$ cat config.mk
export PLATFORM = asap7
export DESIGN_NAME = fetch_queue_flat
export DESIGN_NICKNAME = d
export VERILOG_FILES = /design/src/rtl/fetch_queue_if.sv /design/src/rtl/fetch_queue.sv /design/src/flat_wrapper.sv
export SDC_FILE = /design/constraint.sdc
export NUM_CORES = 1
export LEC_CHECK = 0
export BUFFER_PORTS_ARGS = -buffer_cell BUFx2_ASAP7_75t_R
export CAP_MARGIN = 20
export CORE_MARGIN = 1.2
export CORE_UTILIZATION = 64
export CORNER = TC
export DETAILED_ROUTE_END_ITERATION = 7
export GPL_TIMING_DRIVEN = 0
export MAX_ROUTING_LAYER = M5
export PLACE_DENSITY = 0.88
export SYNTH_ARGS = -nofsm -noshare
export SYNTH_HDL_FRONTEND = slang
export SYNTH_SLANG_ARGS = --single-unit
$ cat constraint.sdc
# times in ps, capacitances in fF
create_clock -name clk -period 910 [get_ports clk]
set_input_delay 91 -clock clk [delete_from_list [all_inputs] [get_ports clk]]
set_output_delay 91 -clock clk [all_outputs]
set_load 2 [all_outputs]
$ cat src/rtl/fetch_queue_if.sv
// Fetch front-end bundle: instruction-memory read port, redirect and decode-side handshake.
// Pure wiring, no latency of its own.
// Backpressure is carried by out_ready; the memory side has none.
interface fetch_queue_if;
    logic        imem_req;
    logic [31:0] imem_addr;
    logic [31:0] imem_rdata;
    logic        redirect;
    logic [31:0] redirect_pc;
    logic        out_valid;
    logic        out_ready;
    logic [31:0] out_ir;
    logic [31:0] out_npc;
    logic [31:0] PC;

    // Fetch unit side
    modport master (
        output imem_req, imem_addr, out_valid, out_ir, out_npc, PC,
        input  imem_rdata, redirect, redirect_pc, out_ready
    );

    // Memory / decode / write-back side
    modport slave (
        input  imem_req, imem_addr, out_valid, out_ir, out_npc, PC,
        output imem_rdata, redirect, redirect_pc, out_ready
    );
endinterface

$ cat src/rtl/fetch_queue.sv
// Instruction fetch with a DEPTH-entry prefetch queue in front of IF/ID.
// Latency: request to out_valid is 2 cycles, no bypass; 1 instr/cycle sustained.
// Backpressure: credit counts queued + in-flight - popping; requests stop when that reaches DEPTH.
module fetch_queue #(
    parameter int          DEPTH    = 4,
    parameter logic [31:0] RESET_PC = 32'h0000_0000
) (
    input  logic       clk,
    input  logic       rst,
    fetch_queue_if.master bus
);
    localparam int PW = (DEPTH > 1) ? $clog2(DEPTH) : 1;
    localparam logic [PW+1:0] DEPTH_W = (PW+2)'(DEPTH);

    logic [31:0]   fetch_pc;
    logic [31:0]   inflight_pc;
    logic          inflight;
    logic [PW-1:0] rd_ptr;
    logic [PW-1:0] wr_ptr;
    logic [PW:0]   count;
    logic [31:0]   pc_mem [DEPTH];
    logic [31:0]   ir_mem [DEPTH];

    logic          head_vld;
    logic          pop;
    logic          enq;
    logic          issue;
    logic [PW+1:0] occ;

    assign head_vld = (count != '0);
    assign pop      = head_vld & bus.out_ready;
    // The in-flight word is dropped on redirect, so it never lands in the queue.
    assign enq      = inflight & ~bus.redirect;
    // Occupancy after this edge if nothing new were issued; pop frees a slot this cycle.
    assign occ      = (PW+2)'(count) + (PW+2)'(inflight) - (PW+2)'(pop);
    assign issue    = rst & ~bus.redirect & (occ < DEPTH_W);

    assign bus.imem_req  = issue;
    assign bus.imem_addr = fetch_pc;
    assign bus.out_valid = head_vld;
    assign bus.out_ir    = head_vld ? ir_mem[rd_ptr] : 32'h0;
    assign bus.PC        = head_vld ? pc_mem[rd_ptr] : 32'h0;
    assign bus.out_npc   = head_vld ? (pc_mem[rd_ptr] + 32'd4) : 32'h0;

    // Fetch PC, in-flight tracking, queue pointers and occupancy; redirect wins over everything.
    always_ff @(posedge clk or negedge rst) begin
        if (!rst) begin
            fetch_pc    <= RESET_PC;
            inflight_pc <= RESET_PC;
            inflight    <= 1'b0;
            rd_ptr      <= '0;
            wr_ptr      <= '0;
            count       <= '0;
        end else if (bus.redirect) begin
            fetch_pc <= bus.redirect_pc;
            inflight <= 1'b0;
            rd_ptr   <= '0;
            wr_ptr   <= '0;
            count    <= '0;
        end else begin
            if (issue) begin
                fetch_pc    <= fetch_pc + 32'd4;
                inflight_pc <= fetch_pc;
                inflight    <= 1'b1;
            end else begin
                inflight <= 1'b0;
            end
            if (enq) begin
                wr_ptr <= wr_ptr + PW'(1);
            end
            if (pop) begin
                rd_ptr <= rd_ptr + PW'(1);
            end
            count <= count + (PW+1)'(enq) - (PW+1)'(pop);
        end
    end

    // Queue storage; contents are only visible through the valid-gated outputs, so no reset.
    always_ff @(posedge clk) begin
        if (enq) begin
            pc_mem[wr_ptr] <= inflight_pc;
            ir_mem[wr_ptr] <= bus.imem_rdata;
        end
    end
endmodule

$ cat src/flat_wrapper.sv
// flat-port wrapper written by rule: the top's interface ports become plain ports
module fetch_queue_flat 
#(
    parameter int          DEPTH    = 4,
    parameter logic [31:0] RESET_PC = 32'h0000_0000
)
  (clk, rst, bus_imem_req, bus_imem_addr, bus_out_valid, bus_out_ir, bus_out_npc, bus_PC, bus_imem_rdata, bus_redirect, bus_redirect_pc, bus_out_ready);
  fetch_queue_if bus_i ();
  input  logic clk;
  input  logic rst;
  output wire logic [$bits(bus_i.imem_req)-1:0] bus_imem_req;
  output wire logic [$bits(bus_i.imem_addr)-1:0] bus_imem_addr;
  output wire logic [$bits(bus_i.out_valid)-1:0] bus_out_valid;
  output wire logic [$bits(bus_i.out_ir)-1:0] bus_out_ir;
  output wire logic [$bits(bus_i.out_npc)-1:0] bus_out_npc;
  output wire logic [$bits(bus_i.PC)-1:0] bus_PC;
  input wire logic [$bits(bus_i.imem_rdata)-1:0] bus_imem_rdata;
  input wire logic [$bits(bus_i.redirect)-1:0] bus_redirect;
  input wire logic [$bits(bus_i.redirect_pc)-1:0] bus_redirect_pc;
  input wire logic [$bits(bus_i.out_ready)-1:0] bus_out_ready;
  assign bus_imem_req = bus_i.imem_req;
  assign bus_imem_addr = bus_i.imem_addr;
  assign bus_out_valid = bus_i.out_valid;
  assign bus_out_ir = bus_i.out_ir;
  assign bus_out_npc = bus_i.out_npc;
  assign bus_PC = bus_i.PC;
  assign bus_i.imem_rdata = bus_imem_rdata;
  assign bus_i.redirect = bus_redirect;
  assign bus_i.redirect_pc = bus_redirect_pc;
  assign bus_i.out_ready = bus_out_ready;
  fetch_queue #(.DEPTH(DEPTH), .RESET_PC(RESET_PC)) u_core (.clk(clk), .rst(rst), .bus(bus_i));
endmodule
---- Word-level counts from Yosys, hierarchy flattened ----
Memory sizes are Yosys's and may differ from the RTL's.
Cells that the tools add are included.
operators by class
  add/sub/neg operators ................... 8
  reduce and logical (&&, ||, !) cells .... 5
  $mul .................................... 0
  muxes and demuxes ....................... 14
  equality and inequality tests ........... 0
  shift-type cells ........................ 0
  $lt $le $gt $ge ......................... 1
  bitwise operators ....................... 5
  div/mod/pow operators ................... 0
operators by type and width
  cell                                                        number
  two-way mux 32 bit                                          5
  adder 32 x 3 -> 32 bit, second input constant               2
  two-way mux 2 bit                                           4
  nonzero test 2 bit                                          3
  adder 2 x 1 -> 2 bit, second input constant                 2
  adder 3 x 1 -> 4 bit                                        1
  bitwise AND 1 bit                                           4
  less-than comparator 4 x 3 -> 1 bit, second input constant  1
  two-way mux 1 bit                                           4
  subtractor 4 x 1 -> 4 bit                                   1
  adder 3 x 1 -> 3 bit                                        1
  two-way mux 3 bit                                           1
  nonzero test 3 bit                                          1
  subtractor 3 x 1 -> 3 bit                                   1
  AND reduction 2 bit                                         1
  inverter 1 bit                                              1
word-level totals
  output and inout port bits .............. 130
  memory bits (read-only) ................. 0
  bits in registers ....................... 72
  memories kept ........................... 2
  memory bits (writable) .................. 256
  latch bits .............................. 0
memories
  name           words  bits a word  read ports  clocked after Yosys merged registers in  write ports  RTL line           source
  u_core.ir_mem  4      32           1           0                                        1            fetch_queue.sv:22  logic [31:0] ir_mem [DEPTH];
  u_core.pc_mem  4      32           1           0                                        1            fetch_queue.sv:21  logic [31:0] pc_mem [DEPTH];

---- Logic depth before layout (Yosys ltp) ----
Gate-level depths: netlist of run 1.
  depth in word-level cells ............... 7
  depth in mapped cells ................... 10
  mapped depth without buffers ............ 7

---- Worst setup path before layout of run 1 ----
No wires, ideal clock.
  kind .................................... flip-flop to output port
  start ................................... register u_core.rd_ptr[0]
  end ..................................... output port bus_out_npc[25]
  stages on the path, launching flop included .. 11
  path slack .............................. 476.1 ps
  path buffers ............................ 3
  arrival ................................. 342.9 ps
  cell sequence ........................... DFFASRHQNx1 > BUFx6f > BUFx12f > BUFx4f > AND2x2 > AO211x2 > AOI22x1 > AND3x2 > AND2x2 > AND5x1 > OA211x2
between the ends
  word-level cells in the longest chain between the ends .. 3
ends and longest elaborated chain
  item                    RTL line            source
  start, declared         fetch_queue.sv:18   logic [PW-1:0] rd_ptr;
  start signal, assigned  fetch_queue.sv:72   rd_ptr <= rd_ptr + PW'(1);
  memory (4 x 32 bit)     -
  adder 32 x 3 -> 32 bit  fetch_queue.sv:43   assign bus.out_npc = head_vld ? (pc_mem[rd_ptr] + 32'd4) : 32'h0;
  two-way mux 32 bit      fetch_queue.sv:43
  end, declared           flat_wrapper.sv:15  output wire logic [$bits(bus_i.out_npc)-1:0] bus_out_npc;
No other way between the ends.

---- Worst setup path in the final report of run 1 ----
Same ends and word-level chain as after synthesis.

==> flow_summary.json, run 1 <==
{
  "synth-seq-cells": 328,
  "synthCells": 1817,
  "grt-busiest-layer": "M2",
  "drv_slew": 0,
  "path_clk_slew_ps": 15,
  "grt_usage": 0.177,
  "worstPathRequired_ps": 819,
  "crit_fanout": 10,
  "die_area_um2": 470,
  "ctsResizeCount": 0,
  "tightestPinTransition_ps": 136,
  "gp_congestion": 0.617,
  "die_w_um": 21.7,
  "register_area_um2": 102,
  "worstSetupPathType": "flip-flop to output pin",
  "port_buffers": 196,
  "area_delta_synth_final_pct": 13.3,
  "critical_path_arrival_ps": 503,
  "status": "finished clean",
  "setup_viol": 0,
  "hold_viol": 0,
  "synth_area_um2": 238,
  "grt_pass1_vias": 16100,
  "grtUsagem3": 0.279,
  "initialDrtViolationCount": 361,
  "dp_cells": 2224,
  "skew_ps": 6.23,
  "leakage_nw": 247,
  "yosysWarningCount": 1,
  "p_clk_frac": 0.269,
  "p_comb_frac": 0.260,
  "rsz0062_at_grt": "false",
  "firstDrtPassIters": 5,
  "start_util": 0.655,
  "multiInputGateArea_um2": 118,
  "cts_max_level": 2,
  "cts_tree": "built",
  "rows": 70,
  "finalSetupTns_ps": 0,
  "fmax_mhz": 1680,
  "drive_above_1_share": 0.431,
  "wl_per_cell_um": 2.38,
  "synth_area_leaders": "DFFHQNx1, DFFASRHQNx1, AND2x2, NAND2x1, AO21x1",
  "startpoint_type": "flip-flop",
  "seq_area_frac_synth": 0.428,
  "clk_latency_ps": 97,
  "end_kind": "output pin",
  "drt-total-wl_mm": 5.47,
  "layout.nets": 2195,
  "p_int_uw": 901,
  "core_area_um2": 363,
  "ir_drop_uv": 1430,
  "netSwitchingFraction": 0.291,
  "die_y_um": 21.7,
  "power_frac_seq": 0.471,
  "synth_cell_types": 43,
  "switchingPower_uw": 369,
  "fillers": 1863,
  "min_period_over_period": 0.652,
  "finalCriticalPeriod_ps": 594,
  "vias": 17500,
  "finalNonFillerCells": 2296,
  "cts_buffer_depth": 3,
  "grt_pass1_wl_mm": 8.42,
  "p_per_area_mw_per_mm2": 4710,
  "ios": 198,
  "grt_max_degree": 74,
  "viasPerCell": 7.62,
  "use_m2": 0.324,
  "synth_area_leader_cell": "DFFHQNx1",
  "drcViolationCount": 0,
  "m4_usage": 0.0301,
  "antenna_cells": 0,
  "grt_overflow": 0,
  "cts.sinks": 328,
  "cts-hold-fix-buffers": 0,
  "post-cts-setup-buffers": 0,
  "postRouteAntennaNets": 0,
  "cts_buffers": 39,
  "avgSynthCellArea_um2": 0.131,
  "synth_top_area_share": 0.314,
  "maxSlewHeadroom": 0.575,
  "clock-root-buffer": "BUFx4",
  "dp_hpwl_mm": 4.11,
  "hp-class": "input port to flip-flop",
  "cap_viol_max_count": 0
}
## final timing paths
path	startpoint	endpoint	slack, ps	depth (start not counted)
worst max-delay path	u_core.rd_ptr[0]	bus_out_npc[25]	316	11
worst min-delay path	bus_redirect_pc[10]	u_core.bus.imem_addr[10]	13	2
worst max register to register	u_core.bus.imem_addr[2]	u_core.bus.imem_addr[30]	522	7
worst min register to register	u_core.pc_mem[1][30]	u_core.pc_mem[1][30]	52	1
max in group asynchronous	rst	u_core.bus.imem_addr[14]	782	3
min in group asynchronous	rst	u_core.bus.imem_addr[0]	13	1
## kinds of logic (layout without fill, tap and decap cells)
family                 Yosys count  count (layout)  synth area share
AO/OA/AOI/OAI                  564             564             0.257
other                            1              72          0.000184
XOR/XNOR                        20              20            0.0135
buffers and inverters          299             567            0.0740
flip-flops                     328             328             0.428
AND/OR/NAND/NOR                605             605             0.227
## power groups by stage
stage | clock, mW | sequential, mW | combinational, mW
global route | 0.355 | 0.602 | 0.345
global placement | 0 | 0.608 | 0.323
detailed placement | 0 | 0.610 | 0.327
floorplan | 0 | 0.600 | 0.266
CTS | 0.341 | 0.597 | 0.329
finish | 0.342 | 0.598 | 0.330
## routing by layer
layer,wire [µm],part of all wire
M7,0,0
M6,0,0
M5,169,0.031
M4,669,0.12
M3,2640,0.48
M2,1990,0.36
## synthesized netlist by cell type
cell type and instances:
AO21x2 3, XNOR2x2 12, OR2x2 27, AND5x2 1, OA222x2 5, NOR3x1 3
OAI21x1 22, TIEHIx1 1, OR5x1 6, BUFx2 123, OR3x1 19, NAND3x1 1
AO22x1 1, AOI21x1 92, OA211x2 111, AO221x1 3, AOI211x1 4, XOR2x2 7
AND4x2 1, AND3x2 2, AO21x1 178, AND2x2 225, NOR2x1 76, INVx1 163
BUFx4f 2, AO222x2 1, XNOR2x1 1, BUFx12f 1, OA21x2 118, DFFHQNx1 256
DFFASRHQNx1 72, AO211x2 12, AND5x1 4, BUFx3 6, INVx3 1, AOI22x1 4
BUFx6f 3, AO32x1 9, AND3x1 26, OR4x1 16, AND4x1 8, NAND2x1 190
AO31x2 1
## metrics by stage
| stage | utilization | hold WS, ps | total power, mW | cell area, µm² | setup WS [ps] |
|---|---|---|---|---|---|
| detailed placement | 0.714 | 51.7 | 0.937 | 260 | 393 |
| floorplan | - | 50.0 | 0.867 | 241 | 476 |
| finish | 0.743 | 13.3 | 1.27 | 270 | 316 |
| global placement | 0.714 | 51.2 | 0.931 | 260 | 394 |
| global route | 0.743 | 6.93 | 1.30 | 270 | 303 |
| CTS | 0.741 | 10.6 | 1.27 | 269 | 320 |
## placed cells by master, fill, tap and decap left out, types with 9 or more instances in the layout
cell / netlist / final
BUFx4f: 2 / 10
TIEHIx1: 1 / 72
DFFASRHQNx1: 72 / 72
OR4x1: 16 / 16
INVx1: 163 / 163
AO211x2: 12 / 12
OA211x2: 111 / 111
AO32x1: 9 / 9
NAND2x1: 190 / 190
AND2x2: 225 / 225
OR2x2: 27 / 27
OAI21x1: 22 / 22
BUFx8: 0 / 36
NOR2x1: 76 / 76
AOI21x1: 92 / 92
OA21x2: 118 / 118
OR3x1: 19 / 19
BUFx2: 123 / 335
AO21x1: 178 / 178
XNOR2x2: 12 / 12
AND3x1: 26 / 26
DFFHQNx1: 256 / 256
## critical path, stage by stage, from the launching register on
cell	delay (ps)
DFFASRHQNx1	59
BUFx6f	27
BUFx6f	27
INVx3	15
BUFx3	34
AO211x2	31
AOI22x1	33
AND4x2	55
AND3x2	42
NAND2x1	15
OA211x2	37
BUFx2	23
## sequential cells by signal (all words and copies together) (netlist names)
signal,flops
u_core.bus.imem_addr,32
u_core.count,3
u_core.inflight,1
u_core.inflight_pc,32
u_core.ir_mem,128
u_core.pc_mem,128
u_core.rd_ptr,2
u_core.wr_ptr,2
## layout make-up
cell class	instances	area share
clock buffer	69	0.0357
sequential	328	0.378
timing repair buffer	198	0.0549
tie	72	0.0117
clock inverter	1	0.000270
multi-input combinational	1189	0.439
inverter	164	0.0267
tap	140	0.0151
buffer	135	0.0386
No activity file was read; power rests on OpenSTA's default activity.
==> run 2: changes to the inputs <==
--- a/config.mk
+++ b/config.mk
@@ -5,15 +5,16 @@
 export SDC_FILE = /design/constraint.sdc
 export NUM_CORES = 1
 export LEC_CHECK = 0
+export ABC_AREA = 1
 export BUFFER_PORTS_ARGS = -buffer_cell BUFx2_ASAP7_75t_R
 export CAP_MARGIN = 20
 export CORE_MARGIN = 1.2
-export CORE_UTILIZATION = 64
+export CORE_UTILIZATION = 60
 export CORNER = TC
 export DETAILED_ROUTE_END_ITERATION = 7
 export GPL_TIMING_DRIVEN = 0
 export MAX_ROUTING_LAYER = M5
-export PLACE_DENSITY = 0.88
+export PLACE_DENSITY = 0.84
 export SYNTH_ARGS = -nofsm -noshare
 export SYNTH_HDL_FRONTEND = slang
 export SYNTH_SLANG_ARGS = --single-unit
==> constraint.sdc (replaced) <==
# times in ps, capacitances in fF
create_clock -name clk -period 610 [get_ports clk]
set_input_delay 61 -clock clk [delete_from_list [all_inputs] [get_ports clk]]
set_output_delay 61 -clock clk [all_outputs]
set_load 2 [all_outputs]
==> run 2 against run 1 <==
Effect of this change: hold slack lost 2.0 ps; largest power group is now combinational cells; worst setup slack worse by 260 ps; largest cell class unchanged; synthesized cell count increased by 7.3%; total power is 130% higher; area after synthesis is 4.9% higher; count of clock-buffer cells in the layout grew 3; first-iteration DRC count is 15% lower; critical path depth increased by 1; via count rose by 8.4%; flip-flop and latch count unchanged.
==> flow_summary.json, run 2 <==
{
  "status": "finished clean",
  "reg2reg_depth": 10,
  "layout.nets": 2464,
  "cp_slowest_cell": "DFFASRHQNx1",
  "startpoint_type": "flip-flop",
  "area_delta_synth_final_pct": 17.4,
  "final_area_um2": 293,
  "antenna_cells": 0,
  "cts_tree": "built",
  "drcViolationCount": 0,
  "port_buffers": 196,
  "grt_overflow": 0,
  "crit_fanout": 10,
  "cap_viol_max_count": 0,
  "critical_path_arrival_ps": 489,
  "path_clk_slew_ps": 16,
  "ios": 198,
  "hp-class": "input port to flip-flop",
  "clk_latency_ps": 101,
  "yosysMostFrequentCell": "NOR2x1",
  "final_cell_mix": "NOR2x1, AO21x1, BUFx2",
  "synth-seq-cells": 328,
  "vias": 19000,
  "layout_commonest_cell": "NOR2x1",
  "wl_per_cell_um": 2.29,
  "p_per_area_mw_per_mm2": 10100,
  "die_y_um": 22.8,
  "critPathBufInv": 4,
  "switchingPower_mw": 1.11,
  "fmax_mhz": 1820,
  "synth_area_leader_cell": "DFFHQNx1",
  "start_util": 0.606,
  "setup_viol": 0,
  "post-cts-setup-buffers": 0,
  "avgSynthCellArea_um2": 0.128,
  "p_comb_frac": 0.437,
  "top_regs": "u_core.ir_mem (128), u_core.pc_mem (128)",
  "die_area_um2": 520,
  "worstPathRequired_ps": 549,
  "p_clk_frac": 0.192,
  "cp_cell_sequence": "BUFx6f > INVx4 > BUFx12f > NOR2x1 > OAI22x1 > NOR2x2 > NAND2x2 > NOR2x2 > NAND2x1 > OA21x2 > NOR2x2 > BUFx2",
  "gp_congestion": 0.618,
  "drt-total-wl_mm": 5.91,
  "rows": 75,
  "cts_buffers": 40,
  "synth_top_area_share": 0.299,
  "seq_area_frac_synth": 0.408,
  "min_path_cells": 5,
  "synth_area_leaders": "DFFHQNx1, NOR2x1, AO21x1, DFFASRHQNx1, OAI21x1",
  "grt_pass1_vias": 17300,
  "max_stage_delay_ps": 62,
  "cts_max_level": 2,
  "synth_cell_types": 34,
  "post-place-ws_ps": 145,
  "grt_max_degree": 74,
  "postRouteAntennaNets": 0,
  "clock-root-buffer": "BUFx4",
  "path_delay_family": "simple AND/OR/NAND/NOR gates",
  "synthCells": 1949,
  "cts-hold-fix-buffers": 116,
  "maxSlewHeadroom": 0.616,
  "placed_area_um2": 272,
  "drive_above_1_share": 0.259,
  "grt_pass1_wl_mm": 9.14,
  "endpoint": "bus_out_npc[27]",
  "rsz0062_at_grt": "false",
  "finalSetupTns_ps": 0,
  "netSwitchingFraction": 0.374,
  "skew_ps": 7.27,
  "synth_area_um2": 250,
  "cts_buffer_depth": 3,
  "async_flop_share": 0.220,
  "yosysWarningCount": 1,
  "dp_cells": 2366,
  "synthTopCellsByCount": "NOR2x1, AO21x1, DFFHQNx1",
  "cp_num_cells": 12,
  "power_frac_seq": 0.371,
  "dp_hpwl_mm": 4.31,
  "tightestPinTransition_ps": 123,
  "utilization": 0.711,
  "grt_usage": 0.173,
  "finalCriticalPeriod_ps": 550,
  "startpoint": "u_core.rd_ptr[0]",
  "r2r_slack_ps": 259,
  "firstDrtPassIters": 4,
  "worstSetupPathType": "flip-flop to output pin",
  "finalNonFillerCells": 2577,
  "core_area_um2": 412,
  "ir_drop_uv": 3370,
  "viasPerCell": 7.36,
  "synth_ff_type": "DFFHQNx1",
  "end_kind": "output pin",
  "setup_ws_ps": 60.3,
  "drv_slew": 0,
  "ctsResizeCount": 0,
  "crit_top_cell": "NOR2x2",
  "hold_viol": 0,
  "r2r-start": "u_core.bus.imem_addr[3]",
  "leakage_nw": 240,
  "die_w_um": 22.8,
  "initialDrtViolationCount": 307,
  "p_int_mw": 1.85,
  "min_period_over_period": 0.901,
  "r2r_end": "u_core.bus.imem_addr[27]",
  "cts.sinks": 328
}
==> run 2: cell type report <==
class	instances	area, µm²
buffer	129	11.2
clock buffer	72	11.1
clock inverter	1	0.0729
fill	2064	119
inverter	98	4.42
multi-input combinational	1393	132
sequential	328	102
tap	150	4.37
tie	72	3.15
timing repair buffer	334	24.8
==> run 2: how the worst min path moves through the flow <==
stage / slack, ps / to / start
finish: 11 / u_core.bus.imem_addr[8] / bus_redirect_pc[8]
detailed placement: 71 / u_core.ir_mem[1][21] / u_core.ir_mem[1][21]
global placement: 71 / u_core.ir_mem[1][28] / u_core.ir_mem[1][28]
floorplan: 40 / u_core.bus.imem_addr[0] / rst
CTS: 0.02 / u_core.ir_mem[1][28] / bus_imem_rdata[28]
global route: 4 / u_core.bus.imem_addr[8] / bus_redirect_pc[8]
==> run 2: cells by family (layout without fill, tap and decap cells) <==
logic type,after synthesis,in the layout,synth area share
AOI/OAI and AO/OA,655,655,0.258
xor gates and xnor gates,14,14,0.00899
buffers and inverters,227,634,0.0626
DFF,328,328,0.408
other,1,72,0.000175
and+or+nand+nor,724,724,0.262
==> run 2: per-layer routing <==
| metal | wire, µm | share of wire | global-route usage |
|---|---|---|---|
| M7 | 0 | 0 | - |
| M6 | 0 | 0 | - |
| M5 | 131 | 0.022 | 0.0225 |
| M4 | 740 | 0.13 | 0.0360 |
| M3 | 2880 | 0.49 | 0.270 |
| M2 | 2150 | 0.36 | 0.319 |
==> run 2: power by group through the flow <==
stage	registers (mW)	logic (mW)	clock network (mW)
detailed placement	1.12	1.27	0
global route	1.11	1.35	0.590
CTS	1.10	1.29	0.568
finish	1.10	1.29	0.569
floorplan	1.10	1.03	0
global placement	1.11	1.26	0
==> run 2: worst min-delay path: cells and delay by family <==
family | cells | cell delay (ps)
buffers and inverters | 3 | 49
AND/OR/NAND/NOR | 1 | 10
AO/OA/AOI/OAI | 1 | 8
==> run 2: per-stage QoR <==
step	power [mW]	hold WS, ps
global route	3.05	4.33
detailed placement	2.39	70.5
finish	2.96	11.3
CTS	2.96	0.0174
floorplan	2.13	39.8
global placement	2.37	70.6
==> run 3: changes to the inputs <==
--- a/config.mk
+++ b/config.mk
@@ -6,15 +6,16 @@
 export NUM_CORES = 1
 export LEC_CHECK = 0
 export ABC_AREA = 1
-export BUFFER_PORTS_ARGS = -buffer_cell BUFx2_ASAP7_75t_R
 export CAP_MARGIN = 20
 export CORE_MARGIN = 1.2
-export CORE_UTILIZATION = 60
+export CORE_UTILIZATION = 64
 export CORNER = TC
+export CTS_CLUSTER_DIAMETER = 30
 export DETAILED_ROUTE_END_ITERATION = 7
+export DONT_BUFFER_PORTS = 1
 export GPL_TIMING_DRIVEN = 0
 export MAX_ROUTING_LAYER = M5
-export PLACE_DENSITY = 0.84
+export PLACE_DENSITY = 0.83
 export SYNTH_ARGS = -nofsm -noshare
 export SYNTH_HDL_FRONTEND = slang
 export SYNTH_SLANG_ARGS = --single-unit
==> run 3 against run 2 <==
Effect of this change: via count decreased by 2.4%; critical path depth down 1; sequential share of layout area is 1.2 points higher; count of clock-buffer cells in the layout is 7 lower; design area decreased by 3.4%; hold slack got worse by 1.5 ps; combinational power fell by 5%; fmax up 4.7%; register-to-register slack got worse by 28 ps; critical endpoint is now bus_out_npc[28]; largest cell class unchanged.
==> flow_summary.json, run 3 (same netlist as run 2, synthesis figures left out) <==
{
  "die_y_um": 22.2,
  "r2r_end": "u_core.bus.imem_addr[27]",
  "clk_latency_ps": 101,
  "die_w_um": 22.2,
  "initialDrtViolationCount": 384,
  "tightestPinTransition_ps": 145,
  "cts_buffer_depth": 3,
  "vias": 18500,
  "total_power_mw": 2.83,
  "crit_fanout": 10,
  "rsz0062_at_grt": "false",
  "endpoint": "bus_out_npc[28]",
  "hp-class": "input port to flip-flop",
  "drt-total-wl_mm": 5.86,
  "firstDrtPassIters": 4,
  "drcViolationCount": 0,
  "drv_slew": 0,
  "area_delta_synth_final_pct": 13.4,
  "top_regs": "u_core.ir_mem (128), u_core.pc_mem (128)",
  "p_per_area_mw_per_mm2": 9970,
  "wl_m3_mm": 2.81,
  "antenna_cells": 0,
  "critical_path_arrival_ps": 464,
  "gp_congestion": 0.617,
  "layout.nets": 2354,
  "ir_drop_uv": 2890,
  "wl_m2_mm": 2.08,
  "maxSlewHeadroom": 0.546,
  "cap_viol_max_count": 0,
  "leakage_nw": 228,
  "viasPerCell": 7.54,
  "grt_pass1_vias": 16900,
  "drive_above_1_share": 0.221,
  "grt_usage": 0.185,
  "wl_per_cell_um": 2.38,
  "final_cell_mix": "NOR2x1, AO21x1, BUFx2",
  "cts_buffers": 39,
  "finalCriticalPeriod_ps": 525,
  "worstPathRequired_ps": 549,
  "fmax_mhz": 1900,
  "dp_hpwl_mm": 4.19,
  "grt_pass1_wl_mm": 8.94,
  "layout_commonest_cell": "NOR2x1",
  "utilization": 0.739,
  "m4_length_um": 798,
  "cts.sinks": 328,
  "status": "finished clean",
  "reg2reg_depth": 11,
  "cts_tree": "built",
  "hold_viol": 0,
  "port_buffers": 0,
  "start_util": 0.652,
  "setup_viol": 0,
  "fillers": 1874,
  "grt_max_degree": 73,
  "r2r_slack_ps": 231,
  "startpoint_type": "flip-flop",
  "grt_overflow": 0,
  "path_clk_slew_ps": 15,
  "r2r-start": "u_core.bus.imem_addr[3]",
  "cts_max_level": 2,
  "rows": 72,
  "startpoint": "u_core.rd_ptr[0]",
  "min_period_over_period": 0.861,
  "core_area_um2": 383,
  "ios": 198,
  "die_area_um2": 491,
  "worstSetupPathType": "flip-flop to output pin",
  "end_kind": "output pin",
  "postRouteAntennaNets": 0,
  "finalSetupTns_ps": 0,
  "skew_ps": 8.88,
  "clock-root-buffer": "BUFx4"
}
## run 3: cell count changes in the layout (fill, tap and decap cells not counted), sizes merged
cell / delta
INV: +1
BUF: -116
## run 3: repair_timing
item | 4_1_cts | 5_1_grt
setup buffers | 0 | 0
hold endpoints to repair | 234 | 41
hold buffers | 210 | 15
## run 3: report_power, final
group	switching [mW]	internal (mW)
logic	0.705	0.511
clock network	0.225	0.285
registers	0.152	0.947
total	1.08	1.74
## run 3: worst min path at each step
stage                             startpoint                       to  slack [ps]  cells past startpoint
after detailed placement                 rst  u_core.bus.imem_addr[1]          41                      0
after floorplan                          rst  u_core.bus.imem_addr[0]          40                      0
after global placement                   rst  u_core.bus.imem_addr[0]          42                      0
final                     bus_redirect_pc[6]  u_core.bus.imem_addr[6]          10                      5
after CTS                 bus_imem_rdata[24]     u_core.ir_mem[0][24]       0.002                      3
after global routing      bus_redirect_pc[6]  u_core.bus.imem_addr[6]           3                      5
## run 3: metrics by stage
stage	hold slack [ps]	instance area [µm²]	cells	worst slack (ps)
5_1_grt	3.48	283	2456	61.1
3_5_place_dp	41.4	257	2164	191
6_report	9.82	283	2456	85.0
2_1_floorplan	39.8	253	2020	243
3_3_place_gp	41.6	257	2164	194
4_1_cts	0.00182	282	2441	80.2
## run 3: final cells by class
| type | instances | area (µm²) | area share |
|---|---|---|---|
| plain buffers | 129 | 11.2 | 0.0396 |
| inverters | 98 | 4.42 | 0.0156 |
| flip-flops and latches | 328 | 102 | 0.360 |
| repair buffers | 225 | 16.6 | 0.0586 |
| well taps | 144 | 4.20 | 0.0148 |
| tie cells | 72 | 3.15 | 0.0111 |
| clock inverters | 2 | 0.160 | 0.000566 |
| multi-input cells | 1393 | 132 | 0.466 |
| clock buffers | 65 | 9.46 | 0.0334 |
## run 3: routing by layer
metal / track usage / vias to the layer above / part of all wire
M7: - / - / 0
M6: - / 0 / 0
M5: 0.0295 / 0 / 0.029
M4: 0.0416 / 157 / 0.14
M3: 0.287 / 1440 / 0.48
M2: 0.334 / 9913 / 0.36
M1: - / 7003 / -
## run 3: critical path, stage by stage, from the launching register on
cell and delay (ps):
DFFASRHQNx1 64, BUFx6f 28, INVx4 14, BUFx12f 21, NOR2x1 15, OAI22x1 40
NOR2x2 33, NAND2x2 29, NOR2x2 29, NAND2x1 33, OA21x2 34, NOR2x2 13
